$ cat config.mk
export PLATFORM = asap7
export DESIGN_NAME = wb_port_arbiter
export DESIGN_NICKNAME = d
export VERILOG_FILES = /design/src/rtl/wb_port_arbiter_pkg.sv /design/src/rtl/wb_port_arbiter_mux2x5.sv /design/src/rtl/wb_port_arbiter.sv
export SDC_FILE = /design/constraint.sdc
export NUM_CORES = 1
export LEC_CHECK = 0
export BUFFER_PORTS_ARGS = -buffer_cell BUFx2_ASAP7_75t_R
export CORE_UTILIZATION = 53
export CORNER = BC
export DETAILED_ROUTE_END_ITERATION = 16
export PLACE_DENSITY_LB_ADDON = 0.05
export SLEW_MARGIN = 40
export SYNTH_ARGS = -nofsm -noshare
export SYNTH_HDL_FRONTEND = slang
export SYNTH_SLANG_ARGS = --single-unit
$ cat constraint.sdc
# times in ps, capacitances in fF
create_clock -name clk -period 460 [get_ports clk]
set_clock_uncertainty 10 [all_clocks]
set_input_delay 23 -clock clk [delete_from_list [all_inputs] [get_ports clk]]
set_output_delay 23 -clock clk [all_outputs]
set_load 5 [all_outputs]
$ cat src/rtl/wb_port_arbiter_pkg.sv
// Shared definitions for the writeback port arbiter:
// state encoding and default widths.
package wb_port_arbiter_pkg;

  localparam int WB_XLEN = 32;
  localparam int WB_AW   = 5;

  typedef logic state_t;

  localparam state_t ST_PRIO_A  = 1'b0;
  localparam state_t ST_FORCE_B = 1'b1;

endpackage

$ cat src/rtl/wb_port_arbiter_mux2x5.sv
// 2:1 mux for 5-bit register addresses.
// Ports: d0/d1 data in, s select (1 picks d1), y out.
module mux2x5
  import wb_port_arbiter_pkg::*;
(
  input  logic [WB_AW-1:0] d0,
  input  logic [WB_AW-1:0] d1,
  input  logic             s,
  output logic [WB_AW-1:0] y
);

  assign y = s ? d1 : d0;

endmodule

$ cat src/rtl/wb_port_arbiter.sv
// Arbitrates the single register-file write port between
// A (execute result) and B (load result). A has priority;
// B is forced after STARVE_LIMIT blocked cycles.
// Ports: clk, rst (async, active-high), hold (freeze);
//   a_valid/a_ready/a_rd/a_data, b_valid/b_ready/b_rd/b_data
//   requester handshakes; wb_we/wb_rd/wb_data registered
//   write port; starve_cnt current B wait count.
module wb_port_arbiter
  import wb_port_arbiter_pkg::*;
#(
  parameter int XLEN         = WB_XLEN,
  parameter int AW           = WB_AW,
  parameter int STARVE_LIMIT = 3
) (
  input  logic            clk,
  input  logic            rst,
  input  logic            hold,
  input  logic            a_valid,
  output logic            a_ready,
  input  logic [AW-1:0]   a_rd,
  input  logic [XLEN-1:0] a_data,
  input  logic            b_valid,
  output logic            b_ready,
  input  logic [AW-1:0]   b_rd,
  input  logic [XLEN-1:0] b_data,
  output logic            wb_we,
  output logic [AW-1:0]   wb_rd,
  output logic [XLEN-1:0] wb_data,
  output logic [3:0]      starve_cnt
);

  localparam logic [3:0] LIMIT = 4'(STARVE_LIMIT);

  logic [3:0]      cnt_q, cnt_d;
  logic            we_q, we_d;
  logic [AW-1:0]   rd_q, rd_d;
  logic [XLEN-1:0] data_q, data_d;

  state_t          state;
  logic            grant_a;
  logic            grant_b;
  logic [AW-1:0]   win_rd;
  logic [XLEN-1:0] win_data;

  // The saturated counter value is the FORCE_B state itself.
  assign state = (cnt_q == LIMIT) ? ST_FORCE_B : ST_PRIO_A;

  always_comb begin
    grant_a = 1'b0;
    grant_b = 1'b0;
    if (!rst && !hold) begin
      if (state == ST_FORCE_B) begin
        grant_b = b_valid;
        grant_a = a_valid & ~b_valid;
      end else begin
        grant_a = a_valid;
        grant_b = b_valid & ~a_valid;
      end
    end
  end

  assign a_ready = grant_a;
  assign b_ready = grant_b;

  mux2x5 u_rd_mux (
    .d0 (a_rd),
    .d1 (b_rd),
    .s  (grant_b),
    .y  (win_rd)
  );

  assign win_data = grant_b ? b_data : a_data;

  always_comb begin
    cnt_d  = cnt_q;
    we_d   = 1'b0;
    rd_d   = rd_q;
    data_d = data_q;
    if (!hold) begin
      if (!b_valid || grant_b) begin
        cnt_d = 4'd0;
      end else if (cnt_q < LIMIT) begin
        cnt_d = cnt_q + 4'd1;
      end
      if (grant_a || grant_b) begin
        // x0 writes are consumed but never reach the file.
        we_d   = (win_rd != '0);
        rd_d   = win_rd;
        data_d = win_data;
      end
    end
  end

  always_ff @(posedge clk or posedge rst) begin
    if (rst) begin
      cnt_q  <= 4'd0;
      we_q   <= 1'b0;
      rd_q   <= '0;
      data_q <= '0;
    end else begin
      cnt_q  <= cnt_d;
      we_q   <= we_d;
      rd_q   <= rd_d;
      data_q <= data_d;
    end
  end

  assign wb_we      = we_q;
  assign wb_rd      = rd_q;
  assign wb_data    = data_q;
  assign starve_cnt = cnt_q;

endmodule

$ cat asap7_excerpts/config.mk
# Some lines of asap7/config.mk
# The design's config.mk overrides what is set with ?=.
export DONT_USE_CELLS          = *x1p*_ASAP7* *xp*_ASAP7*
export DONT_USE_CELLS          += SDF* ICG*
export IO_PLACER_H             ?= M4
export IO_PLACER_V             ?= M5
export MIN_ROUTING_LAYER       ?= M2
export MIN_CLK_ROUTING_LAYER   ?= M4
export MAX_ROUTING_LAYER       ?= M7
$ cat asap7_excerpts/tech.lef
# Some lines of asap7/lef/asap7_tech_1x_201209.lef
LAYER M1
  TYPE ROUTING ;
  DIRECTION VERTICAL ;
  PITCH 0.036 ;
  WIDTH 0.018 ;
END M1
LAYER M2
  TYPE ROUTING ;
  DIRECTION HORIZONTAL ;
  WIDTH 0.018 ;
  PITCH 0.045 0.036 ;
END M2
LAYER M3
  TYPE ROUTING ;
  DIRECTION VERTICAL ;
  PITCH 0.036 ;
  WIDTH 0.018 ;
END M3
LAYER M4
  TYPE ROUTING ;
  DIRECTION HORIZONTAL ;
  PITCH 0.048 ;
  WIDTH 0.024 ;
END M4
LAYER M5
  TYPE ROUTING ;
  DIRECTION VERTICAL ;
  PITCH 0.048 ;
  WIDTH 0.024 ;
END M5
LAYER M6
  TYPE ROUTING ;
  DIRECTION HORIZONTAL ;
  PITCH 0.064 ;
  WIDTH 0.032 ;
END M6
LAYER M7
  TYPE ROUTING ;
  DIRECTION VERTICAL ;
  PITCH 0.064 ;
  WIDTH 0.032 ;
  TYPE ROUTING ;
  DIRECTION VERTICAL ;
END M7
# Some lines of asap7/lef/asap7sc7p5t_28_R_1x_220121a.lef
SITE asap7sc7p5t
  CLASS CORE ;
  SIZE 0.054 BY 0.270 ;
END asap7sc7p5t
$ cat asap7_excerpts/setRC.tcl
# Some lines of asap7/setRC.tcl
# kohm/um and fF/um, for estimates until the routed wires are extracted.
set_layer_rc -layer M2 -resistance 4.62311E-02 -capacitance 1.84542E-01
set_layer_rc -layer M3 -resistance 3.63251E-02 -capacitance 1.53955E-01
set_layer_rc -layer M4 -resistance 2.03083E-02 -capacitance 1.89434E-01
set_layer_rc -layer M5 -resistance 1.93005E-02 -capacitance 1.71593E-01
set_layer_rc -layer M6 -resistance 1.18619E-02 -capacitance 1.76146E-01
set_layer_rc -layer M7 -resistance 1.25311E-02 -capacitance 1.47030E-01
set_wire_rc -signal -resistance 3.23151E-02 -capacitance 1.73323E-01
set_wire_rc -clock -resistance 5.13971E-02 -capacitance 1.44549E-01
$ cat asap7_excerpts/cells.lib
/* Parts of the Liberty data used for synthesis and timing (excerpt, values as in the source). It
   holds, for a selection of cell families, the type with the most total area after synthesis of run
   1. It also covers part of the worst setup path after synthesis of run 1. Delay tables are given
   for some arcs of that path, cut to the rows and columns near its slews and loads. Of an arc's
   conditions, only those that set its delay on the path are kept. All files have the units and
   conditions of the first. Other cells, attributes and tables are omitted. */
/* asap7/lib/NLDM/asap7sc7p5t_OA_RVT_FF_nldm_211120.lib.gz */
library (asap7sc7p5t_OA_RVT_FF_nldm_211120) {
  delay_model : table_lookup;
  capacitive_load_unit (1,ff);
  leakage_power_unit : "1pW";
  time_unit : "1ps";
  voltage_unit : "1V";
  nom_temperature : 0;
  nom_voltage : 0.77;
  operating_conditions (PVT_0P77V_0C) {
    process : 1;
    temperature : 0;
    voltage : 0.77;
  }
  lu_table_template (delay_template_7x7_x1) {
    variable_1 : input_net_transition;
    variable_2 : total_output_net_capacitance;
  }
  cell (OA21x2_ASAP7_75t_R) {
    area : 0.10206;
    leakage_power () {
      value : 118.393;
    }
    pin (Y) {
      direction : output;
      function : "(A1 * B) + (A2 * B)";
    }
    pin (A1) {
      direction : input;
      capacitance : 0.618357;
      rise_capacitance : 0.61012;
      fall_capacitance : 0.618357;
    }
    pin (A2) {
      direction : input;
      capacitance : 0.64849;
      rise_capacitance : 0.64849;
      fall_capacitance : 0.648421;
    }
    pin (B) {
      direction : input;
      capacitance : 0.636321;
      rise_capacitance : 0.636321;
      fall_capacitance : 0.629252;
    }
  }
  cell (OAI21x1_ASAP7_75t_R) {
    area : 0.11664;
    pin (Y) {
      direction : output;
      function : "(!A1 * !A2) + (!B)";
      timing () {
        related_pin : "B";
        timing_sense : negative_unate;
        timing_type : combinational;
        when : "(!A1 * A2)";
        cell_rise (delay_template_7x7_x1) {
          index_1 ("10, 20");
          index_2 ("0.72, 1.44");
          values ( \
            "5.77036, 7.0775", \
            "7.50921, 9.28714" \
          );
        }
      }
    }
    pin (A1) {
      direction : input;
      capacitance : 1.23921;
      rise_capacitance : 1.23921;
      fall_capacitance : 1.22492;
    }
    pin (A2) {
      direction : input;
      capacitance : 1.07892;
      rise_capacitance : 1.07761;
      fall_capacitance : 1.07892;
    }
    pin (B) {
      direction : input;
      capacitance : 1.37889;
      rise_capacitance : 1.37827;
      fall_capacitance : 1.37889;
    }
  }
}
/* asap7/lib/NLDM/asap7sc7p5t_SIMPLE_RVT_FF_nldm_211120.lib.gz */
library (asap7sc7p5t_SIMPLE_RVT_FF_nldm_250407) {
  lu_table_template (delay_template_7x7) {
    variable_1 : input_net_transition;
    variable_2 : total_output_net_capacitance;
  }
  cell (NAND2x1_ASAP7_75t_R) {
    area : 0.08748;
    cell_leakage_power : 73.0228;
    leakage_power () {
      value : 73.0228;
    }
    pin (Y) {
      direction : output;
      function : "(!A) + (!B)";
      timing () {
        related_pin : "A";
        timing_sense : negative_unate;
        timing_type : combinational;
        cell_rise (delay_template_7x7) {
          index_1 ("10, 20, 40");
          index_2 ("1.44, 2.88");
          values ( \
            "11.4082, 15.3268", \
            "14.6909, 18.764", \
            "19.5726, 24.8797" \
          );
        }
      }
    }
    pin (A) {
      direction : input;
      capacitance : 1.07898;
      rise_capacitance : 1.07898;
      fall_capacitance : 1.04531;
    }
    pin (B) {
      direction : input;
      capacitance : 1.08055;
      rise_capacitance : 1.07894;
      fall_capacitance : 1.08055;
    }
  }
  cell (NOR2x2_ASAP7_75t_R) {
    area : 0.1458;
    pin (Y) {
      direction : output;
      function : "(!A * !B)";
      timing () {
        related_pin : "A";
        timing_sense : negative_unate;
        timing_type : combinational;
        cell_fall (delay_template_7x7) {
          index_1 ("10, 20, 40");
          index_2 ("1.44, 2.88, 5.76");
          values ( \
            "8.44666, 10.2645, 13.7471", \
            "10.7156, 13.02, 16.8879", \
            "13.7775, 16.8085, 21.8272" \
          );
        }
      }
    }
    pin (A) {
      direction : input;
      capacitance : 2.10831;
      rise_capacitance : 2.03878;
      fall_capacitance : 2.10831;
    }
    pin (B) {
      direction : input;
      capacitance : 2.22658;
      rise_capacitance : 2.22658;
      fall_capacitance : 2.22236;
    }
  }
}
/* asap7/lib/NLDM/asap7sc7p5t_SEQ_RVT_FF_nldm_220123.lib */
library (asap7sc7p5t_SEQ_RVT_FF_nldm_220123) {
  lu_table_template (delay_template_7x7) {
    variable_1 : input_net_transition;
    variable_2 : total_output_net_capacitance;
  }
  cell (DFFASRHQNx1_ASAP7_75t_R) {
    area : 0.37908;
    leakage_power () {
      value : 190.671;
    }
    pin (QN) {
      direction : output;
      function : "IQN";
      timing () {
        related_pin : "CLK";
        timing_sense : non_unate;
        timing_type : rising_edge;
        cell_fall (delay_template_7x7) {
          index_1 ("5, 10");
          index_2 ("0.72, 1.44, 2.88");
          values ( \
            "36.5224, 40.4407, 46.7566", \
            "38.0546, 41.9779, 48.2945" \
          );
        }
      }
    }
    pin (CLK) {
      direction : input;
      capacitance : 0.503152;
      rise_capacitance : 0.503152;
      fall_capacitance : 0.502958;
    }
    pin (D) {
      direction : input;
      capacitance : 0.623429;
      rise_capacitance : 0.623429;
      fall_capacitance : 0.620511;
    }
    pin (RESETN) {
      direction : input;
      capacitance : 0.802909;
      rise_capacitance : 0.802909;
      fall_capacitance : 0.800303;
    }
    pin (SETN) {
      direction : input;
      capacitance : 1.16446;
      rise_capacitance : 1.16211;
      fall_capacitance : 1.16446;
    }
    ff (IQN,IQNN) {
      clear : "!SETN";
      clocked_on : "CLK";
      next_state : "!D";
      preset : "!RESETN";
    }
  }
}
### Yosys cells after proc, flatten, opt, wreduce, memory -nomap -nowiden

Cells that the tools add are included.

* $add $sub $neg: 1
* bitwise logic cells: 5
* order comparisons: 1
* mux-type cells: 11
* reductions and logical operators: 10
* equality and inequality tests: 1

Operator list (count)
* $mux W32: 1
* $mux W4: 2
* $mux W1: 7
* $mux W5: 1
* $reduce_bool A5 Y1: 1
* $add A4 B1 Y4 const B: 1
* $eq A4 B2 Y1 const B: 1
* $lt A4 B2 Y1 const B: 1
* $reduce_and A2 Y1: 2
* $logic_not A1 Y1: 3
* $not A1 Y1: 3
* $and A1 B1 Y1: 2
* $logic_or A1 B1 Y1: 2
* $reduce_bool A2 Y1: 1
* $logic_and A1 B1 Y1: 1

* flip-flop bits (word level): 42
* input bits: 79
* logic and storage cells: 33

### Longest topological paths before layout

Gate-level depths: netlist of run 1.

* depth in word-level cells: 8
* depth in mapped cells: 7
* gate-level depth less buffers: 5

### Modules after synthesis

From an unflattened synthesis of run 1, not the netlist that was laid out.

* cell total of the unflattened synthesis: 178
* area, all modules: 29.510 um2

By module, submodules not included
* wb_port_arbiter: cells each 167, area an instance 28.504 um2, seq. area each 15.921 um2, times used 1
* mux2x5: cells each 11, area an instance 1.006 um2, seq. area each 0.000 um2, times used 1

### Least setup slack after synthesis of run 1

No wires, ideal clock.

* path type: reg-to-reg
* start: reg cnt_q[2] (netlist: starve_cnt[2])
* end: reg cnt_q[0] (netlist: starve_cnt[0])
* data required time: 434.7 ps
* setup slack: 271.1 ps
* stages on the path, launching flop included: 7
* data arrival time: 163.5 ps
* cell sequence: DFFASRHQNx1 -> NAND2x1 -> OA21x2 -> NOR2x2 -> BUFx3 -> OR5x1 -> OAI21x1

* cells in the longest elaborated chain, start to end: 7
* elaborated cells between the ends (all ways): 9

RTL lines
* from (decl): line wb_port_arbiter.sv:34 `logic [3:0] cnt_q, cnt_d;`
* from (signal assigned): line wb_port_arbiter.sv:101 `cnt_q <= cnt_d;`
* $eq A4 B2 Y1: line wb_port_arbiter.sv:46 `assign state = (cnt_q == LIMIT) ? ST_FORCE_B : ST_PRIO_A;`
* $mux W1: line wb_port_arbiter.sv:46
* $mux W1: line wb_port_arbiter.sv:52 `if (state == ST_FORCE_B) begin`
* $mux W1: line wb_port_arbiter.sv:51 `if (!rst && !hold) begin`
* $logic_or A1 B1 Y1: line wb_port_arbiter.sv:80 `if (!b_valid || grant_b) begin`
* $reduce_bool A2 Y1 (no source line)
* $reduce_and A2 Y1 (no source line)

Several ways; a longest one is shown, not always the timed one.
A chain may end at the register's enable or synchronous reset.

### Worst setup path in the final report of run 1

* start: reg cnt_q[2] (netlist: starve_cnt[2])
* end: out b_ready

* cells in the longest elaborated chain, start to end: 4

RTL lines
* $eq A4 B2 Y1: line wb_port_arbiter.sv:46
* $mux W1: line wb_port_arbiter.sv:46
* $mux W1: line wb_port_arbiter.sv:52
* $mux W1: line wb_port_arbiter.sv:51
* to (decl): line wb_port_arbiter.sv:23 `output logic b_ready,`

Every way passes these cells.

### Cells and area after synthesis of run 1, for the excerpt's cell types

Instances and area
* DFFASRHQNx1: count 42, area 15.921 um2
* OA21x2: count 76, area 7.757 um2
* NAND2x1: count 39, area 3.412 um2
* OAI21x1: count 3, area 0.350 um2
* NOR2x2: count 2, area 0.292 um2
* other types (14): count 117, area 8.296 um2
* total: count 279, area 36.027 um2

### Worst setup path after synthesis of run 1, arc by arc

No wires, ideal clock.

* path type: reg-to-reg
* clock arrival at the launching flip-flop: 0.0 ps

Arc by arc
* DFFASRHQNx1: pins CLK -> QN, transitions rise -> fall, slew at the input 0.0 ps, fanout 3, load 2.82 fF, cell delay 44.9 ps
* NAND2x1: pins A -> Y, transitions fall -> rise, slew at the input 26.5 ps, fanout 4, load 2.38 fF, cell delay 19.2 ps
* OA21x2: pins A1 -> Y, transitions rise -> rise, slew at the input 23.1 ps, fanout 5, load 4.46 fF, cell delay 25.7 ps
* NOR2x2: pins A -> Y, transitions rise -> fall, slew at the input 17.6 ps, fanout 4, load 2.54 fF, cell delay 11.9 ps
* BUFx3: pins A -> Y, transitions fall -> fall, slew at the input 13.1 ps, fanout 10, load 6.40 fF, cell delay 19.6 ps
* OR5x1: pins E -> Y, transitions fall -> fall, slew at the input 13.9 ps, fanout 1, load 1.38 fF, cell delay 35.8 ps
* OAI21x1: pins B -> Y, transitions fall -> rise, slew at the input 15.2 ps, fanout 1, load 0.62 fF, cell delay 6.5 ps

* data arrival time: 163.5 ps
* data required time: 434.7 ps
* setup slack: 271.1 ps

==> results of run 1 <==
==> flip-flops by register name, indices dropped and copies added (netlist names) <==
name        count
starve_cnt      4
wb_we           1
wb_rd           5
wb_data        32
==> cells in the final DEF, fill, tap and decap left out <==
cell,synthesis,final
OR5x1,2,2
DFFASRHQNx1,42,42
OAI21x1,3,3
AOI21x1,1,1
BUFx6f,1,1
TIEHIx1,1,42
AND2x2,1,1
NAND2x2,1,1
INVx1,44,43
INVx2,0,1
AO21x1,1,1
NAND2x1,39,39
BUFx2,14,162
OA21x2,76,76
NOR2x2,2,2
OR2x2,1,1
OR3x1,39,39
BUFx8,0,1
OR4x1,2,2
NOR2x1,4,4
BUFx12,0,1
==> power groups by stage <==
stage	clock network (mW)	registers, mW	logic, mW
2_1_floorplan	0	0.165	0.116
3_3_place_gp	0	0.166	0.158
3_5_place_dp	0	0.166	0.159
4_1_cts	0.0859	0.163	0.163
5_1_grt	0.0897	0.164	0.172
6_report	0.0852	0.163	0.166
==> critical path: cells and delay by family (launching register included) <==
kind,cells,cell delay (ps)
DFF,1,53
buffers and inverters,1,39
AOI/OAI and AO/OA,1,62
and+or+nand+nor,2,93
==> how the worst min path moves through the flow <==
stage                        from            end  slack [ps]  cells past startpoint
floorplan                    hold  starve_cnt[1]          20                      2
global placement    starve_cnt[1]  starve_cnt[1]          31                      1
detailed placement  starve_cnt[1]  starve_cnt[1]          32                      1
CTS                    a_data[19]    wb_data[19]       0.009                      3
global route           a_data[22]    wb_data[22]         0.1                      3
finish                        rst     wb_data[3]           1                      2
==> stage by stage <==
stage	utilization, %	std cells	power, mW	cell area, µm²	worst slack, ps
finish	75.7	525	0.413	50.3	136
global route	75.7	525	0.426	50.3	123
CTS	74.1	510	0.412	49.3	138
detailed placement	70.7	483	0.325	47.0	180
global placement	70.7	483	0.325	47.0	182
floorplan	-	320	0.281	37.8	271
==> synth_stat cells (all sizes together) <==
| cell | n | share of area (%) |
|---|---|---|
| OA21 | 76 | 22 |
| INV | 44 | 5.3 |
| DFFASRHQN | 42 | 44 |
| NAND2 | 40 | 9.9 |
| OR3 | 39 | 9.5 |
| BUF | 20 | 4.5 |
| NOR2 | 6 | 1.8 |
| OAI21 | 3 | 0.97 |
| OR4 | 2 | 0.57 |
| OR5 | 2 | 0.65 |
| AND2 | 1 | 0.24 |
| AO21 | 1 | 0.24 |
| AOI21 | 1 | 0.32 |
| OR2 | 1 | 0.24 |
| TIEHI | 1 | 0.12 |
==> metal layers <==
layer / vias up / wire, µm / share of wire [%]
M5: 0 / 65 / 8.2
M4: 72 / 107 / 13
M3: 230 / 367 / 46
M2: 1553 / 252 / 32
M7: - / 0 / 0
M6: 0 / 0 / 0
M1: 1229 / - / -
==> cells by family after synthesis <==
group	synth area share, %
AOI/OAI and AO/OA	23.1
other	0.121
and+or+nand+nor	22.8
DFF	44.2
buffers and inverters	9.79
==> layout make-up <==
type | instances | area, µm² | share of cell area, %
repair buffers | 157 | 11.5 | 22.9
clock buffers | 8 | 0.846 | 1.68
well taps | 60 | 1.75 | 3.48
inverters | 44 | 1.94 | 3.85
tie cells | 42 | 1.84 | 3.65
multi-input cells | 172 | 16.5 | 32.8
flip-flops and latches | 42 | 15.9 | 31.6
==> repair_timing <==
action	4_1_cts	5_1_grt
hold buffers	19	15
endpoints found under the hold margin	21	15
setup buffers	0	0
endpoints found under the setup margin	0	0
==> impl_metrics.toml, run 1 <==
[status]
outcome = "finished clean"

[run]
cap_violations = 0

[clock_tree]
clock_path_buffers = 2
cts.clk_slew.worst_paths_ps = 27
cts_resized = 0
clockRootBuffer = "BUFx2"
tritoncts = "built"
cts_num_sinks = 42
cts_buffers = 5
clk_latency_ps = 39
cts_max_level = 2

[yosys]
avgSynthCellArea_um2 = 0.129
synth_cell_types = 19
synth-seq-cells = 42
ys_warn_count = 1
ys_seq_area_share_pct = 44.2
synthCells = 279
syn_area_um2 = 36.0

[setup_path]
cp-endpoint = "b_ready"
r2r-start = "starve_cnt[2]"
r2r_cells = 5
worst-path-max-fanout = 41
cpMaxStageDelayCell = "NOR2x2"
cp.required_ps = 427
cp_data_arrival_time_ps = 291
r2r_slack_ps = 174
crit_chain = "NAND2x1 > OA21x2 > NOR2x2 > BUFx2"
cp-end-kind = "primary output"
critPathLaunch = "starve_cnt[2]"
start_kind = "flip-flop"
r2r-end = "starve_cnt[0]"
worstSetupPathType = "reg -> out"
critPathMaxStageDelay_ps = 72

[power]
power_leakage_nw = 25.7
p_int_mw = 0.267
power_frac_seq_pct = 39.3
clkPwrFrac_pct = 20.6
power.switching_mw = 0.147
power_density_nw_per_um2 = 8210
combPwrFrac_pct = 40.1
p_sw_share_pct = 35.5
ir_drop_mv = 2.07

[drt]
drtIter0Drc = 67
wirelength_um = 793
num_vias = 3084
wl_per_cell_um = 1.51
viasPerCell = 5.87
firstDrtPassIters = 3
drtAntennaViolNets = 0
drc = 0

[sta]
setup-violations-final = 0
slew_headroom_pct = 50.8
rsz0062_at_grt = "false"
fmax_mhz = 3090
tns_ps = 0
whs_ps = 1.01
finalMaxSlewViolations = 0
hold_viol = 0
fin_crit_sh_pct = 70.4
tightest_slew_ps = 157
fin_crit_ps = 324

[die]
initial_core_util_pct = 54.2
row_count = 30
die_y_um = 10.2
die_w_um = 10.2
ios = 123
die-area_um2 = 105
fp.coreArea_um2 = 66.5

[cells_and_area]
drive_gt1_share_pct = 53.1
nNetsFinal = 543
diodes = 0
fillers = 379
syn2layout_area_growth_pct = 39.7

[place]
port_buffers = 122
hpwl_um = 555
place_congestion = 0.537

[global_routing]
busiest_layer = "M2"
grt_pass1_vias = 2959
grt-ovfl-total = 0
use_m2_pct = 18.9
grt_start_max_net_pins = 76
grt_pass1_wl_um = 1240
gr-usage-m3_pct = 18.0
grt_use_m4_pct = 4.73
grt_use_total_pct = 9.34

[worst_hold_path]
hold_class = "in -> async"
(Power assumes the default switching activity.)
==> inputs of run 2 (changes only) <==
--- a/config.mk
+++ b/config.mk
@@ -5,8 +5,9 @@
 export SDC_FILE = /design/constraint.sdc
 export NUM_CORES = 1
 export LEC_CHECK = 0
+export ABC_AREA = 1
 export BUFFER_PORTS_ARGS = -buffer_cell BUFx2_ASAP7_75t_R
-export CORE_UTILIZATION = 53
+export CORE_UTILIZATION = 50
 export CORNER = BC
 export DETAILED_ROUTE_END_ITERATION = 16
 export PLACE_DENSITY_LB_ADDON = 0.05
==> constraint.sdc (replaced) <==
# times in ps, capacitances in fF
create_clock -name clk -period 310 [get_ports clk]
set_clock_uncertainty 10 [all_clocks]
set_input_delay 15.5 -clock clk [delete_from_list [all_inputs] [get_ports clk]]
set_output_delay 15.5 -clock clk [all_outputs]
set_load 5 [all_outputs]
==> run 2 against run 1 <==
Utilization shrank 1.2 points. Global-route usage grew 0.62 points. Largest power group unchanged. Register-to-register slack lost 110 ps. First-iteration DRC count grew 24%. Routed wire length grew 14%. Power grew 70%. Non-clock buffer count grew 25. Highest routed layer unchanged. Flip-flop and latch count is the same.
==> impl_metrics.toml, run 2 <==
[global_routing]
grt_pass1_vias = 3358
grt_pass1_wl_um = 1470
grt_use_total_pct = 9.96
grt-ovfl-total = 0
grt_start_max_net_pins = 43

[cells_and_area]
layout_commonest_cell = "BUFx2"
diodes = 0
instances_no_fill = 572
syn2layout_area_growth_pct = 42.1
nNetsFinal = 588
drive_gt1_share_pct = 52.7
layout_common_cells = "184 x BUFx2, 64 x OA21x2, 57 x INVx1, 42 x DFFASRHQNx1, 42 x TIEHIx1"
largest_reg_flops = 32

[sta]
tightest_slew_ps = 122
fmax_mhz = 3630
hold_viol = 0
rsz0062_at_grt = "false"
tns_ps = 0
fin_crit_ps = 275
setup-violations-final = 0
slew_headroom_pct = 61.8
finalMaxSlewViolations = 0
fin_crit_sh_pct = 88.8

[power]
ir_drop_mv = 2.79
power_leakage_nw = 26.7
power_density_nw_per_um2 = 13100

[clock_tree]
clockRootBuffer = "BUFx2"
cts_max_level = 2
cts_num_sinks = 42
cts.clk_slew.worst_paths_ps = 29
clk_latency_ps = 40
tritoncts = "built"
clock_path_buffers = 2
cts_buffers = 5
cts_resized = 0

[run]
cap_violations = 0

[die]
fp.coreArea_um2 = 72.3
die_w_um = 10.7
initial_core_util_pct = 52.5
row_count = 31
die-area_um2 = 115
ios = 123
die_y_um = 10.7

[drt]
drc = 0
firstDrtPassIters = 3
drtAntennaViolNets = 0
num_vias = 3341
drtIter0Drc = 83
wl_per_cell_um = 1.58
wl_m3_um = 426
viasPerCell = 5.84
wirelength_um = 906
wl_m2_um = 293
wl_m4_um = 114

[yosys]
yosysTopAreaCell = "DFFASRHQNx1"
netlist_top_cells_count = "64 x OA21x2, 57 x INVx1, 42 x DFFASRHQNx1"
synthArstFlopShare_pct = 100
avgSynthCellArea_um2 = 0.128
syn_area_um2 = 37.9
synth_most_common_cell = "OA21x2"
synth_ff_type = "DFFASRHQNx1"
synth_top_area_share_pct = 42.0
synth_area_leaders = "DFFASRHQNx1 42%, OA21x2 17%, AO21x1 9.0%"
synthCells = 297
ys_warn_count = 1
synth-seq-cells = 42
synth_cell_types = 23
ys_seq_area_share_pct = 42.0

[setup_path]
cp-end-kind = "primary output"
cp_data_arrival_time_ps = 250
worst-path-max-fanout = 31
cp.required_ps = 285
worstSetupPathType = "reg -> out"
start_kind = "flip-flop"

[place]
port_buffers = 122
dp.cells = 508
hpwl_um = 650
place_congestion = 0.537

[worst_hold_path]
hold_class = "in -> reg"

[status]
outcome = "finished clean"
[run 2: cell count changes after synthesis, sizes merged, moves of 3 or more]
cell   before  now
AND2        1    4
AO21        1   41
INV        44   60
NAND3       0    4
NOR2        6    9
OA21       76   64
OAI21       3    9
OR3        39    0
[run 2: final timing paths]
path	startpoint	to	slack, ps	cells after the start
min in group asynchronous	rst	wb_rd[0]	4	4
max in group asynchronous	rst	wb_data[15]	254	4
max	starve_cnt[2]	a_ready	35	7
min reg2reg	wb_rd[1]	wb_rd[1]	30	1
max reg2reg	starve_cnt[2]	wb_data[28]	63	8
min	a_data[5]	wb_data[5]	0.8	4
[run 2: layout make-up]
type,count,area (µm²)
clock buffer,8,0.846
fill,428,18.4
inverter,60,2.71
multi-input combinational,176,17.4
sequential,42,15.9
tap,62,1.81
tie,42,1.84
timing repair buffer,182,13.4
[run 2: report_power, final]
part / switching [mW] / internal, mW / leakage (nW)
Combinational: 0.176 / 0.147 / 21.0
Clock: 0.0662 / 0.0623 / 0.641
Sequential: 0.0276 / 0.225 / 5.05
[run 2: what timing repair did]
| action | in CTS | in global routing |
|---|---|---|
| setup buffers | 0 | 0 |
| hold buffers | 54 | 2 |
| endpoints found under the hold margin | 69 | 2 |
[run 2: critical path, stage by stage, from the launching register on]
cell         delay, ps
DFFASRHQNx1         57
NAND2x2             18
INVx2                8
AOI21x1             27
BUFx3               43
AO21x1              19
AND2x2              14
BUFx2               19
[run 2: through the flow]
step | hold WS (ps) | power, mW | instance area, µm² | worst slack [ps] | utilization (%)
after global routing | 0.135 | 0.725 | 53.9 | 28.1 | 74.5
after CTS | 0.129 | 0.705 | 53.8 | 36.8 | 74.3
after global placement | 27.9 | 0.560 | 49.0 | 74.9 | 67.7
after detailed placement | 28.9 | 0.563 | 49.0 | 72.6 | 67.7
after floorplan | 20.0 | 0.496 | 39.7 | 116 | -
final | 0.787 | 0.704 | 53.9 | 34.8 | 74.5
[run 2: layer usage]
layer,vias to the layer above,global-route usage (%),share of wire [%]
M1,1314,-,-
M2,1719,20.5,32
M3,234,19.7,47
M4,74,3.97,13
M5,0,4.88,7.8
M6,0,0,0
M7,-,0,0
[run 2: logic make-up after synthesis]
family / share of synthesized area [%]
AOI/OAI and AO/OA: 30.1
buffers and inverters: 12.1
DFF: 42.0
other: 0.115
and+or+nand+nor: 15.7
==> inputs of run 3 (changes only) <==
--- a/config.mk
+++ b/config.mk
@@ -11,6 +11,7 @@
 export CORNER = BC
 export DETAILED_ROUTE_END_ITERATION = 16
 export PLACE_DENSITY_LB_ADDON = 0.05
+export REMOVE_ABC_BUFFERS = 1
 export SLEW_MARGIN = 40
 export SYNTH_ARGS = -nofsm -noshare
 export SYNTH_HDL_FRONTEND = slang
==> run 3 against run 2 <==
Flip-flop and latch count unchanged. Critical path depth unchanged. Sequential share of layout area decreased by 0.66 points. Global-route usage decreased by 0.75 points. Combinational power increased by 2%. Clock power about the same. Critical endpoint unchanged. Largest power group unchanged.
==> impl_metrics.toml, run 3 (same netlist as run 2, synthesis figures left out) <==
[sta]
hold_viol = 0
finalMaxSlewViolations = 0
fmax_mhz = 4090
fin_crit_ps = 245
tns_ps = 0
fin_crit_sh_pct = 79.0
slew_headroom_pct = 62.6
setup-violations-final = 0
tightest_slew_ps = 120
rsz0062_at_grt = "false"

[clock_tree]
clockRootBuffer = "BUFx2"
clk_latency_ps = 39
tritoncts = "built"
cts.clk_slew.worst_paths_ps = 26
clock_path_buffers = 2
cts_buffers = 5
cts_num_sinks = 42
cts_max_level = 2

[power]
power.switching_mw = 0.269
clkPwrFrac_pct = 18.0
power_leakage_nw = 27.4
power_density_nw_per_um2 = 12800
p_int_mw = 0.439
ir_drop_mv = 3.47
combPwrFrac_pct = 46.3
power_frac_seq_pct = 35.7
finalPower_mw = 0.708
p_sw_share_pct = 38.0

[cells_and_area]
syn2layout_area_growth_pct = 45.4
ff_latch_area_um2 = 15.9
nNetsFinal = 605
fillers = 419
diodes = 0
multiInputGateArea_um2 = 17.4
drive_gt1_share_pct = 54.3
layout_common_cells = "201 x BUFx2, 64 x OA21x2, 57 x INVx1, 42 x DFFASRHQNx1, 42 x TIEHIx1"
largest_reg_flops = 32
layout_commonest_cell = "BUFx2"

[die]
row_count = 31
fp.coreArea_um2 = 72.3
initial_core_util_pct = 52.5
die-area_um2 = 115
die_w_um = 10.7
die_y_um = 10.7
ios = 123

[setup_path]
critPathMaxStageDelay_ps = 56
cp-end-kind = "primary output"
cpMaxStageDelayCell = "DFFASRHQNx1"
start_kind = "flip-flop"
r2r_cells = 8
worst-path-buf-inv = 3
crit_cells = 7
crit_chain = "NAND2x2 > INVx2 > AOI21x1 > BUFx3 > AO21x1 > AND2x2 > BUFx2"
crit_family = "flip-flops"
worstSetupPathType = "reg -> out"
cp_data_arrival_time_ps = 219
cp.required_ps = 285
worst-path-max-fanout = 21

[drt]
num_vias = 3283
drtIter0Drc = 87
wl_per_cell_um = 1.45
drc = 0
drtAntennaViolNets = 0
firstDrtPassIters = 4
viasPerCell = 5.57
wirelength_um = 852

[place]
hpwl_um = 605
place_congestion = 0.513
port_buffers = 122

[global_routing]
grt_start_max_net_pins = 73
grt_pass1_vias = 3323
busiest_layer = "M3"
grt_pass1_wl_um = 1380
gr-usage-m3_pct = 19.1
grt_use_total_pct = 9.21
grt-ovfl-total = 0
use_m2_pct = 17.7
grt_use_m4_pct = 4.22

[worst_hold_path]
hold_depth = 4
hold_class = "in -> reg"

[status]
outcome = "finished clean"

[run]
cap_violations = 0
## run 3: layer usage
| layer | routed length [µm] | vias up | share of wire (%) |
|---|---|---|---|
| M1 | - | 1348 | - |
| M2 | 283 | 1644 | 33 |
| M3 | 398 | 214 | 47 |
| M4 | 96 | 75 | 11 |
| M5 | 73 | 2 | 8.6 |
| M6 | 0 | 0 | 0 |
| M7 | 0 | - | 0 |
## run 3: final timing paths
path	startpoint	end	slack, ps
worst min-delay path	a_data[2]	wb_data[2]	3
worst min register to register	starve_cnt[1]	starve_cnt[1]	35
worst max register to register	starve_cnt[2]	wb_rd[1]	75
min in group asynchronous	rst	starve_cnt[2]	4
worst max-delay path	starve_cnt[2]	a_ready	65
max in group asynchronous	rst	wb_rd[0]	209
## run 3: layout make-up
class	count	share of cell area (%)
clock buffers	8	1.53
inverters	60	4.92
multi-input cells	176	31.5
flip-flops and latches	42	28.9
well taps	62	3.28
tie cells	42	3.33
repair buffers	199	26.5
## run 3: repair_timing
action,4_1_cts,5_1_grt
gates resized for setup,0,0
setup buffers,0,0
hold endpoints to repair,55,12
hold buffers,61,12
## run 3: through the flow
step	util [%]	worst slack, ps	instance area, µm²	hold WS (ps)	std cells
2_1_floorplan	-	-16.2	37.8	20.0	320
3_3_place_gp	67.7	101	49.0	29.3	508
3_5_place_dp	67.7	97.3	49.0	28.2	508
4_1_cts	75.0	63.9	54.3	0.0839	577
5_1_grt	76.3	56.5	55.1	0.802	589
6_report	76.3	65.2	55.1	2.52	589
## run 3: power by group through the flow
stage,clock (mW),sequential [mW],combinational (mW)
2_1_floorplan,0,0.255,0.225
3_3_place_gp,0,0.257,0.302
3_5_place_dp,0,0.258,0.304
4_1_cts,0.129,0.252,0.325
5_1_grt,0.135,0.255,0.341
6_report,0.128,0.252,0.328
## run 3: worst register-to-register path, stage by stage (launching register included)
cell         delay [ps]
DFFASRHQNx1          56
NAND2x2              19
INVx2                 8
AOI21x1              16
NOR2x2               41
AO21x2               34
BUFx2                18
OAI21x1               7
BUFx2                15
